File: src/rtl/regfile_cc.sv
// rtl/regfile_cc.sv - eight-entry register file with N/Z/P condition codes and branch enable
//
// Ports:
//   clk      in   1   rising-edge clock
//   rst_n    in   1   synchronous active-low reset
//   IR       in  16   instruction: DR/SR1 [11:9], SR1 [8:6], imm flag [5], imm5 [4:0], SR2 [2:0], nzp [11:9]
//   BUS      in  16   write data and condition-code source
//   LD_REG   in   1   write BUS into destination register
//   LD_CC    in   1   load N/Z/P from BUS
//   LD_BEN   in   1   load branch enable
//   DRMUX    in   1   destination: 0 = IR[11:9], 1 = R7
//   SR1MUX   in   1   source 1: 0 = IR[11:9], 1 = IR[8:6]
//   SR1_OUT  out 16   source-1 register contents
//   ALU_B    out 16   SEXT(imm5) when IR[5], else register IR[2:0]
//   SR2_OUT  out 16   register IR[2:0] contents
//   NZP      out  3   condition codes {N,Z,P}
//   BEN      out  1   registered branch enable

module regfile_cc (
    input  logic        clk,
    input  logic        rst_n,
    input  logic [15:0] IR,
    input  logic [15:0] BUS,
    input  logic        LD_REG,
    input  logic        LD_CC,
    input  logic        LD_BEN,
    input  logic        DRMUX,
    input  logic        SR1MUX,
    output logic [15:0] SR1_OUT,
    output logic [15:0] ALU_B,
    output logic [15:0] SR2_OUT,
    output logic [2:0]  NZP,
    output logic        BEN
);

    logic [15:0] regs [0:7];
    logic [2:0]  nzp_q;
    logic        ben_q;
    logic [2:0]  dr;
    logic [2:0]  sr1;
    logic [2:0]  cc_next;

    // Opcode bits are decoded elsewhere; they do not affect this block.
    logic unused_opcode;
    assign unused_opcode = &{1'b0, IR[15:12]};

    assign dr  = DRMUX  ? 3'd7     : IR[11:9];
    assign sr1 = SR1MUX ? IR[8:6]  : IR[11:9];

    // Reads see register state only: a same-cycle write is visible next cycle.
    assign SR1_OUT = regs[sr1];
    assign SR2_OUT = regs[IR[2:0]];
    assign ALU_B   = IR[5] ? {{11{IR[4]}}, IR[4:0]} : regs[IR[2:0]];

    assign NZP = nzp_q;
    assign BEN = ben_q;

    // Exactly one code bit is produced for any BUS value.
    always_comb begin
        cc_next = 3'b001;
        if (BUS[15])
            cc_next = 3'b100;
        else if (BUS == 16'h0000)
            cc_next = 3'b010;
    end

    always_ff @(posedge clk) begin
        if (!rst_n) begin
            for (int i = 0; i < 8; i++)
                regs[i] <= 16'h0000;
            nzp_q <= 3'b010;
            ben_q <= 1'b0;
        end else begin
            if (LD_REG)
                regs[dr] <= BUS;
            if (LD_CC)
                nzp_q <= cc_next;
            // Uses nzp_q before this edge, so a simultaneous LD_CC does not feed through.
            if (LD_BEN)
                ben_q <= |(IR[11:9] & nzp_q);
        end
    end

endmodule
File: config.mk
export PLATFORM = asap7
export DESIGN_NAME = regfile_cc
export DESIGN_NICKNAME = d
export VERILOG_FILES = /design/src/rtl/regfile_cc.sv
export SDC_FILE = /design/constraint.sdc
export NUM_CORES = 1
export LEC_CHECK = 0
export ABC_AREA = 1
export BUFFER_PORTS_ARGS = -buffer_cell BUFx4_ASAP7_75t_R
export CAP_MARGIN = 15
export CORE_MARGIN = 1.5
export CORE_UTILIZATION = 45
export CORNER = WC
export DETAILED_ROUTE_END_ITERATION = 8
export PLACE_DENSITY_LB_ADDON = 0.15
export SKIP_LAST_GASP = 1
export SYNTH_ARGS = -nofsm -noshare
export SYNTH_HDL_FRONTEND = slang
export SYNTH_SLANG_ARGS = --single-unit
File: constraint.sdc
# times in ps, capacitances in fF
create_clock -name clk -period 800 [get_ports clk]
set_input_delay 80 -clock clk [delete_from_list [all_inputs] [get_ports clk]]
set_output_delay 80 -clock clk [all_outputs]
set_load 2 [all_outputs]
# Word level (Yosys, flattened, before mapping)
# Memory sizes are Yosys's and may differ from the RTL's.
# Cells that the tools add are included.
[word_totals]
regBits = 4
ramBits = 128
mem_count = 1
[mem_list]
columns = ["memory", "depth", "width", "read_ports", "rd_ports_with_merged_regs", "wr", "line_no", "rtl"]
rows = [
  ["regs", 8, 16, 2, 0, 8, "36", "logic [15:0] regs [0:7];"],
]
[classes]
mux = 12
n_bitwise = 1
reduce_logical = 3
[ops]
columns = ["operator", "count"]
rows = [
  ["2-to-1 mux 16 bit", 2],
  ["zero test 16 bit", 1],
  ["OR reduction 16 bit", 1],
  ["2-to-1 mux 3 bit", 4],
  ["2-to-1 mux 1 bit", 5],
  ["bitwise AND 3 bit", 1],
  ["OR reduction 3 bit", 1],
  ["2-to-1 mux 2 bit", 1],
]

# Depth between registers and ports, before layout
# Gate-level depths: netlist of the first run.
[logic_depth]
depth_word = 5
mapped_depth = 9
depth_no_buf = 6

# Worst setup path after synthesis of the first run
# OpenSTA, ideal clock, no wires.
[synth_path]
path_kind = "input port to output port"
startpoint = "input SR1MUX"
endpoint = "output SR1_OUT[10]"
arrival_time_ps = 352.8
t_required_ps = 720.0
slack_ps = 367.2
stages = 8
n_path_buf = 3
cell_sequence = "BUFx3 -> NAND2x1 -> OA21x2 -> BUFx3 -> INVx2 -> BUFx3 -> OAI21x1 -> NAND2x1"
[synth_between]
elab_chain_len = 2
[synth_lines]
columns = ["element", "line_no", "rtl"]
rows = [
  ["start: declaration", "28", "input logic SR1MUX,"],
  ["2-to-1 mux 3 bit", "48", "assign sr1 = SR1MUX ? IR[8:6] : IR[11:9];"],
  ["memory (8 x 16 bit)", "-", ""],
  ["end: declaration", "29", "output logic [15:0] SR1_OUT,"],
]
# Every way passes these cells.

# Worst setup path after layout of the first run
[layout_path]
startpoint = "input IR[1]"
endpoint = "output ALU_B[11]"
[layout_between]
elab_chain_len = 2
[layout_lines]
columns = ["element", "line_no", "rtl"]
rows = [
  ["start: declaration", "22", "input logic [15:0] IR,"],
  ["memory (8 x 16 bit)", "-", ""],
  ["2-to-1 mux 16 bit", "53", "assign ALU_B = IR[5] ? {{11{IR[4]}}, IR[4:0]} : regs[IR[2:0]];"],
  ["end: declaration", "30", "output logic [15:0] ALU_B,"],
]
# Every way passes these cells.

==> results.md, run 1 <==
- Status: finished, final reports clean
- Post-route DRC: 0
- Reg2Reg Depth: 3
- Vias in the first global route: 8,937
- Simple-gate share of the synthesized area: 13.7%
- Cell count after synthesis: 1,132
- Clock Latency Late Sink: 128 ps
- Pin count of the biggest net entering global routing: 69
- Syn Nets: 1,171
- Total CTS buffers: 17
- Skew final: 0.254 ps
- Hold Path Stages: 3
- Crit Path Class: in -> out
- Final ANT Viol Nets: 0
- VDD IR max: 1.26 mV
- Area Overhead vs Synth: 8.64%
- Post-DP HPWL: 2310 um
- RSZ-0062 raised after global routing: no
- Routed vias/inst: 7.78
- Rows: 63
- Synthesized flop and latch total: 132
- Post-cts repair resize count: 0
- Fmax: 1.58 GHz
- Avg Cell Area, Syn: 0.119 um2
- GPL Wtd Cong: 0.554
- Setup crit end kind: output port
- Period minus WS final: 632 ps
- Drt pass-1 iters: 4
- H-tree Lvls: 4
- Core area: 294 um2
- N_diodes: 0
- Placed cell areas: 141 um2
- Adder-cell share of the synthesized area: 0%
- Worst-Margin Slew: 314 ps
- CTS tree: built
- Hold WS: 5.82 ps
- Gr ovfl total: 0
- Tcrit/Tclk final: 79.0%
- Max Cap Viol: 0
- Main combinational cell family by area after synthesis: compound AO/OA/AOI/OAI gates
- Final WL: 3600 um
- Post-synthesis xor/xnor area fraction: 0%
- Max clock buf depth: 2
- Share of layout cells above drive strength 1: 14.6%
- Die area: 413 um2
- Iter 0 DRT Violations: 116
- Final TNS setup: 0 ps
- M3 routed WL: 1770 um
- Design Area, Final: 147 um2
- Hold Fails Final Rpt: 0
- Global Route Usage Sum: 10.7%
- CP Data Required Time: 720 ps
- Final setup viols: 0
- Chip height: 20.3 um
- First-pass GRT wire length: 5360 um
- Vias: 10,100
- Clk slew on worst S/H paths: 24 ps
- Uppermost layer routed: M5
- Worst slew margin: 2.02%
- Crit path arrival time: 552 ps
- Number of distinct library cells after synthesis: 24
- Total power: 0.407 mW
- Post-Syn Area: 135 um2
- Die Span X: 20.3 um
- Power per cell area: 2780 nW/um2
- Post-layout util: 49.9%
- Setup crit start kind: input port
- Warning count from the yosys run: 1
- Initial Util: 46.0%
- M4 wire len: 310 um
- WL M2: 1460 um
- Complex-gate fraction of the synthesized area: 45.5%
- Max-slew violations: 0
- IO Pins: 91
- Max FO, Critical Path: 68
- CTS sink cnt: 132
- Sequential share of the synthesized area: 28.5%
- LEAKAGE: 1900 nW
- Wire per inst: 2.77 um
- Nets: 1,196
- Min-Delay Path Class: in -> reg
- Port bufs: 86
- CTS root buf: BUFx4
## registers in the layout, summed over array words and instances (netlist names)
register and flops:
regs 128, BEN 1, NZP 3
## Yosys cell counts
| cell type | n | share of area [%] |
|---|---|---|
| BUFx3 | 20 | 1.3 |
| NOR2x2 | 1 | 0.11 |
| BUFx4 | 2 | 0.15 |
| DFFHQNx1 | 132 | 28 |
| OAI21x1 | 304 | 26 |
| NOR2x1 | 95 | 6.2 |
| OA21x2 | 5 | 0.38 |
| AND3x1 | 3 | 0.19 |
| INVx2 | 2 | 0.086 |
| NAND2x2 | 9 | 0.97 |
| AND4x2 | 1 | 0.086 |
| BUFx12f | 3 | 0.58 |
| INVx6 | 1 | 0.086 |
| AND2x2 | 8 | 0.52 |
| BUFx2 | 76 | 4.1 |
| AOI21x1 | 134 | 12 |
| AO22x1 | 1 | 0.097 |
| NAND3x1 | 1 | 0.12 |
| OA211x2 | 1 | 0.086 |
| BUFx6f | 2 | 0.22 |
| AO21x1 | 4 | 0.26 |
| OAI22x1 | 64 | 6.9 |
| NAND2x1 | 86 | 5.6 |
| INVx1 | 177 | 5.7 |
## cell usage in the layout (no fill, tap or decap), drive strengths merged
cell type  count
INV          188
AO21           4
OA211          1
NAND2         95
OA21           5
AND2           8
AND3           3
DFFHQN       132
NOR2          96
AND4           1
AOI21        134
OAI22         64
NAND3          1
OAI21        304
AO22           1
BUF          133
## what timing repair did
item,in CTS,in global routing
setup buffers,0,0
hold buffers,0,2
endpoints found under the hold margin,0,2
endpoints found under the setup margin,0,0
## final timing paths
check / startpoint / end / slack [ps]
worst max-delay path: IR[1] / ALU_B[11] / 168
worst max register to register: NZP[1] / BEN / 609
worst min register to register: regs[4][14] / regs[4][14] / 76
worst min-delay path: BUS[9] / regs[4][9] / 6
## power by group
part           switching (mW)  internal, mW
Sequential            0.00361         0.159
Clock                  0.0671         0.105
Combinational          0.0495        0.0211
Total                   0.120         0.285
## stage by stage
step | std cells | setup WS, ps
floorplan | 1132 | 367
global placement | 1262 | 200
detailed placement | 1262 | 193
CTS | 1294 | 193
global route | 1296 | 164
finish | 1296 | 168
## metal layers
| layer | track usage [%] | vias up |
|---|---|---|
| M7 | 0 | - |
| M3 | 21.9 | 594 |
| M2 | 25.4 | 5682 |
| M1 | - | 3759 |
| M4 | 2.63 | 52 |
| M5 | 1.62 | 0 |
| M6 | 0 | 0 |
## layout make-up
| type | instances | area [um2] |
|---|---|---|
| clock inverter | 8 | 0.685 |
| inverter | 180 | 8.00 |
| sequential | 132 | 38.5 |
| multi-input combinational | 717 | 80.1 |
| timing repair buffer | 109 | 10.9 |
| clock buffer | 24 | 4.96 |
| tap | 126 | 3.67 |
| fill | 1679 | 147 |
## critical path, cell delays in order
cell	delay, ps
BUFx5	61
BUFx6f	95
NOR2x1	56
OAI21x1	32
AOI21x1	23
NOR2x1	43
OAI21x1	21
BUFx4	55
## logic make-up after synthesis
logic type,after synthesis
and+or+nand+nor,204
DFF,132
buffers and inverters,283
AOI/OAI and AO/OA,513
(Power assumes the default switching activity.)
==> inputs of run 2 (changes only) <==
==> constraint.sdc (replaced) <==
# times in ps, capacitances in fF
create_clock -name clk -period 650 [get_ports clk]
set_input_delay 65 -clock clk [delete_from_list [all_inputs] [get_ports clk]]
set_output_delay 65 -clock clk [all_outputs]
set_load 2 [all_outputs]
==> results.md, run 2 (synthesis gave the netlist of run 1 again) <==
- Footprint of the multi-input gates: 80.1 um2
- Port bufs: 86
- Initial Util: 46.0%
- Iter 0 DRT Violations: 171
- Gr ovfl total: 0
- Commonest non-fill, non-tap cells in the layout: OAI21x1 (304), INVx1 (176), AOI21x1 (134)
- R2R Setup Slk: 452 ps
- Vias: 10,000
- Worst-Margin Slew: 256 ps
- Crit Path Class: in -> out
- CTS sink cnt: 132
- First-pass GRT wire length: 5330 um
- CTS root buf: BUFx4
- CTS tree: built
- Final WL: 3500 um
- Die Span X: 20.3 um
- Routed vias/inst: 7.60
- Placed cell areas: 142 um2
- GPL Wtd Cong: 0.558
- H-tree Lvls: 4
- Final worst slack: 120 ps
- Crit path arrival time: 465 ps
- Fill count: 1,637
- Max FO, Critical Path: 47
- Post-DP HPWL: 2430 um
- Wire per inst: 2.65 um
- Pin count of the biggest net entering global routing: 48
- VDD IR max: 1.65 mV
- Die area: 413 um2
- Slowest CP cell: BUFx5
- Clock Latency Late Sink: 126 ps
- LEAKAGE: 1960 nW
- Max clock buf depth: 2
- Nets: 1,222
- M3 routed WL: 1750 um
- Chip height: 20.3 um
- CP delay by family, top: buffers and inverters
- Area Overhead vs Synth: 10.8%
- Status: finished, final reports clean
- Global Route Usage Sum: 10.5%
- Fmax: 1.89 GHz
- Design Area, Final: 150 um2
- Tcrit/Tclk final: 81.6%
- Storage cell area: 38.5 um2
- Min-Delay Path Class: in -> reg
- Commonest non-fill, non-tap cell in the layout: OAI21x1
- Final TNS setup: 0 ps
- N_diodes: 0
- Rows: 63
- Period minus WS final: 530 ps
- Skew final: 7.01 ps
- Post CTS Setup Buffer Count: 0
- Share of layout cells above drive strength 1: 16.3%
- Max-slew violations: 0
- Clk slew on worst S/H paths: 25 ps
- Final setup viols: 0
- Core area: 294 um2
- M4 wire len: 274 um
- Post-layout util: 50.9%
- Largest register FFs: 128
- Vias in the first global route: 9,167
- Drt pass-1 iters: 4
- Max Cap Viol: 0
- Setup crit end kind: output port
- Post-route DRC: 0
- Final ANT Viol Nets: 0
- Hold WS: 9.72 ps
- Biggest register: regs
- RSZ-0062 raised after global routing: no
- Buffers & Inverters on Critical Path: 3
- Uppermost layer routed: M5
- WL M2: 1410 um
- CP Data Required Time: 585 ps
- Setup crit start kind: input port
- Cell Chain, Critical Path: BUFx5, BUFx5, NOR2x1, OAI21x1, AOI21x1, NOR2x1, OAI21x1, BUFx4
- Max stage delay on crit path: 105 ps
- Power per cell area: 3470 nW/um2
- Hold Fails Final Rpt: 0
- Place WS: 128 ps
- Worst slew margin: 19.9%
- Total CTS buffers: 17
- IO Pins: 91
==> run 2: cell types whose count changed in the layout (fill, tap and decap cells not counted), moves of 2 or more <==
| cell | delta |
|---|---|
| BUFx5 | +2 |
| BUFx24 | +2 |
| BUFx2 | +18 |
| BUFx6f | +7 |
==> run 2: metrics by stage <==
stage	instances	power, mW
after floorplan	1132	0.275
after global placement	1272	0.296
after detailed placement	1272	0.296
after CTS	1320	0.521
after global routing	1321	0.532
final	1321	0.520
==> run 2: worst paths after layout <==
check | start | to | cells after the start
setup / recovery | IR[1] | ALU_B[11] | 8
hold / removal | LD_CC | NZP[1] | 4
setup reg to reg | NZP[1] | BEN | 3
hold reg to reg | regs[4][4] | regs[4][4] | 1
==> run 2: where the power goes <==
part           leakage, nW  internal (mW)  switching (mW)  total, mW
Clock                  126          0.146          0.0831      0.229
Sequential             338          0.196         0.00454      0.201
Combinational         1490         0.0283          0.0604     0.0902
Total                 1960          0.370           0.148      0.520
==> run 2: timing repair <==
item / in CTS / in global routing
endpoints found under the setup margin: 0 / 0
resized for setup: 0 / 0
hold buffers: 17 / 1
endpoints found under the hold margin: 56 / 2
==> run 2: layout make-up <==
| class | instances | area share, % |
|---|---|---|
| multi-input cells | 717 | 53.5 |
| inverters | 180 | 5.35 |
| clock buffers | 24 | 3.68 |
| clock inverters | 7 | 0.399 |
| well taps | 126 | 2.45 |
| flip-flops and latches | 132 | 25.7 |
| repair buffers | 135 | 8.93 |
==> run 2: tightest hold or removal path: cells and delay by family <==
kind / cells / cell delay [ps]
AOI/OAI and AO/OA: 2 / 42
buffers and inverters: 2 / 51
==> run 2: metal layers <==
metal  vias to the layer above  track usage [%]
M7                           -                0
M6                           0                0
M5                           0             1.89
M4                          55             2.60
M3                         493             21.6
M2                        5676             24.9
M1                        3810                -
==> inputs of run 3 (changes only) <==
==> constraint.sdc (replaced) <==
# times in ps, capacitances in fF
create_clock -name clk -period 545 [get_ports clk]
set_input_delay 54.5 -clock clk [delete_from_list [all_inputs] [get_ports clk]]
set_output_delay 54.5 -clock clk [all_outputs]
set_load 2 [all_outputs]
==> results.md, run 3 (synthesis gave the netlist of run 1 again) <==
- Status: finished, final reports clean
- Core area: 294 um2
- Max-slew violations: 0
- Commonest non-fill, non-tap cells in the layout: OAI21x1 (304), INVx1 (176), AOI21x1 (134)
- Port bufs: 86
- Final setup viols: 0
- Gr ovfl total: 0
- Chip height: 20.3 um
- CTS tree: built
- Pin count of the biggest net entering global routing: 45
- N_diodes: 0
- Place WS: 62.8 ps
- Max clock buf depth: 2
- CP Data Required Time: 491 ps
- Final WL: 3480 um
- Setup crit end kind: output port
- Total CTS buffers: 17
- Hold Fails Final Rpt: 0
- Drt pass-1 iters: 4
- Worst slew margin: 34.4%
- Post-route DRC: 0
- Cell Chain, Critical Path: BUFx4, INVx1, NOR2x1, BUFx6f, OAI21x1, AOI21x1, OAI21x1, NAND2x1, BUFx4
- Post-DP HPWL: 2400 um
- H-tree Lvls: 4
- Iter 0 DRT Violations: 107
- Post-cts repair resize count: 0
- Min-Delay Path Class: in -> reg
- Die Span X: 20.3 um
- Rows: 63
- RSZ-0062 raised after global routing: no
- Skew final: 5.08 ps
- Largest register FFs: 128
- Fill count: 1,702
- Final worst slack: 57.2 ps
- Crit Path Class: in -> out
- Clock Latency Late Sink: 126 ps
- Setup crit start kind: input port
- Post-layout util: 51.4%
- Max FO, Critical Path: 31
- Die area: 413 um2
- Final TNS setup: 0 ps
- Power per cell area: 4240 nW/um2
- Wire per inst: 2.61 um
- Worst-Margin Slew: 210 ps
- Crit path arrival time: 433 ps
- Clk slew on worst S/H paths: 25 ps
- GPL Wtd Cong: 0.579
- Vias: 10,100
- VDD IR max: 1.84 mV
- IO Pins: 91
- Total power: 0.640 mW
- Max Cap Viol: 0
- Global Route Usage Sum: 10.4%
- Final ANT Viol Nets: 0
- First-pass GRT wire length: 5280 um
- Biggest register: regs
- Fmax: 2.05 GHz
- Area Overhead vs Synth: 11.7%
- Vias in the first global route: 9,154
- Period minus WS final: 488 ps
- Tcrit/Tclk final: 89.5%
- Nets: 1,232
- Commonest non-fill, non-tap cell in the layout: OAI21x1
- Max stage delay on crit path: 78 ps
- Slowest CP cell: BUFx6f
- Share of layout cells above drive strength 1: 17.1%
- CTS root buf: BUFx4
- LEAKAGE: 1980 nW
- CTS sink cnt: 132
- Routed vias/inst: 7.57
- Initial Util: 46.0%
==> run 3: cell count changes in the layout (fill, tap and decap cells not counted), sizes merged <==
cell / previous run / this run
BUF: 159 / 169
INV: 187 / 188
==> run 3: what timing repair did <==
action,in CTS,in global routing
hold buffers,19,1
endpoints found under the hold margin,68,1
setup buffers,0,0
==> run 3: worst max-delay path, delay by kind of cell <==
kind	cells	cell delay, ps
AND/OR/NAND/NOR	2	107
buffers and inverters	4	183
AO/OA/AOI/OAI	3	72
==> run 3: report_power, final <==
group          switching (mW)  internal [mW]  total (mW)  leakage [nW]
Sequential            0.00539          0.233       0.239           338
Combinational          0.0725         0.0343       0.108          1500
Clock                   0.104          0.189       0.293           139
==> run 3: area by class of cell <==
cell class              count  area (um2)  share of cell area, %
clock inverters             8       0.787                  0.522
clock buffers              24        5.88                   3.89
well taps                 126        3.67                   2.43
repair buffers            145        14.1                   9.31
inverters                 180        8.00                   5.30
flip-flops and latches    132        38.5                   25.5
multi-input cells         717        80.1                   53.0
==> run 3: final timing paths <==
| path | startpoint | to | slack [ps] | cells past startpoint |
|---|---|---|---|---|
| max | IR[9] | SR1_OUT[14] | 57 | 9 |
| min | IR[10] | BEN | 6 | 3 |
| max reg2reg | NZP[1] | BEN | 349 | 3 |
| min reg2reg | regs[0][4] | regs[0][4] | 76 | 1 |
==> run 3: layer usage <==
layer  GRT usage, %  routed length [um]
M2             25.2                1430
M3             21.1                1720
M5             1.73                  58
M7                0                   0
M4             2.27                 274
M6                0                   0
==> run 3: metrics by stage <==
step | hold slack [ps] | area [um2] | std cells
6_report | 5.94 | 151 | 1332
5_1_grt | 1.61 | 151 | 1332
4_1_cts | 1.22 | 151 | 1331
3_5_place_dp | 76.7 | 143 | 1280
3_3_place_gp | 76.3 | 143 | 1280
2_1_floorplan | 71.8 | 135 | 1132
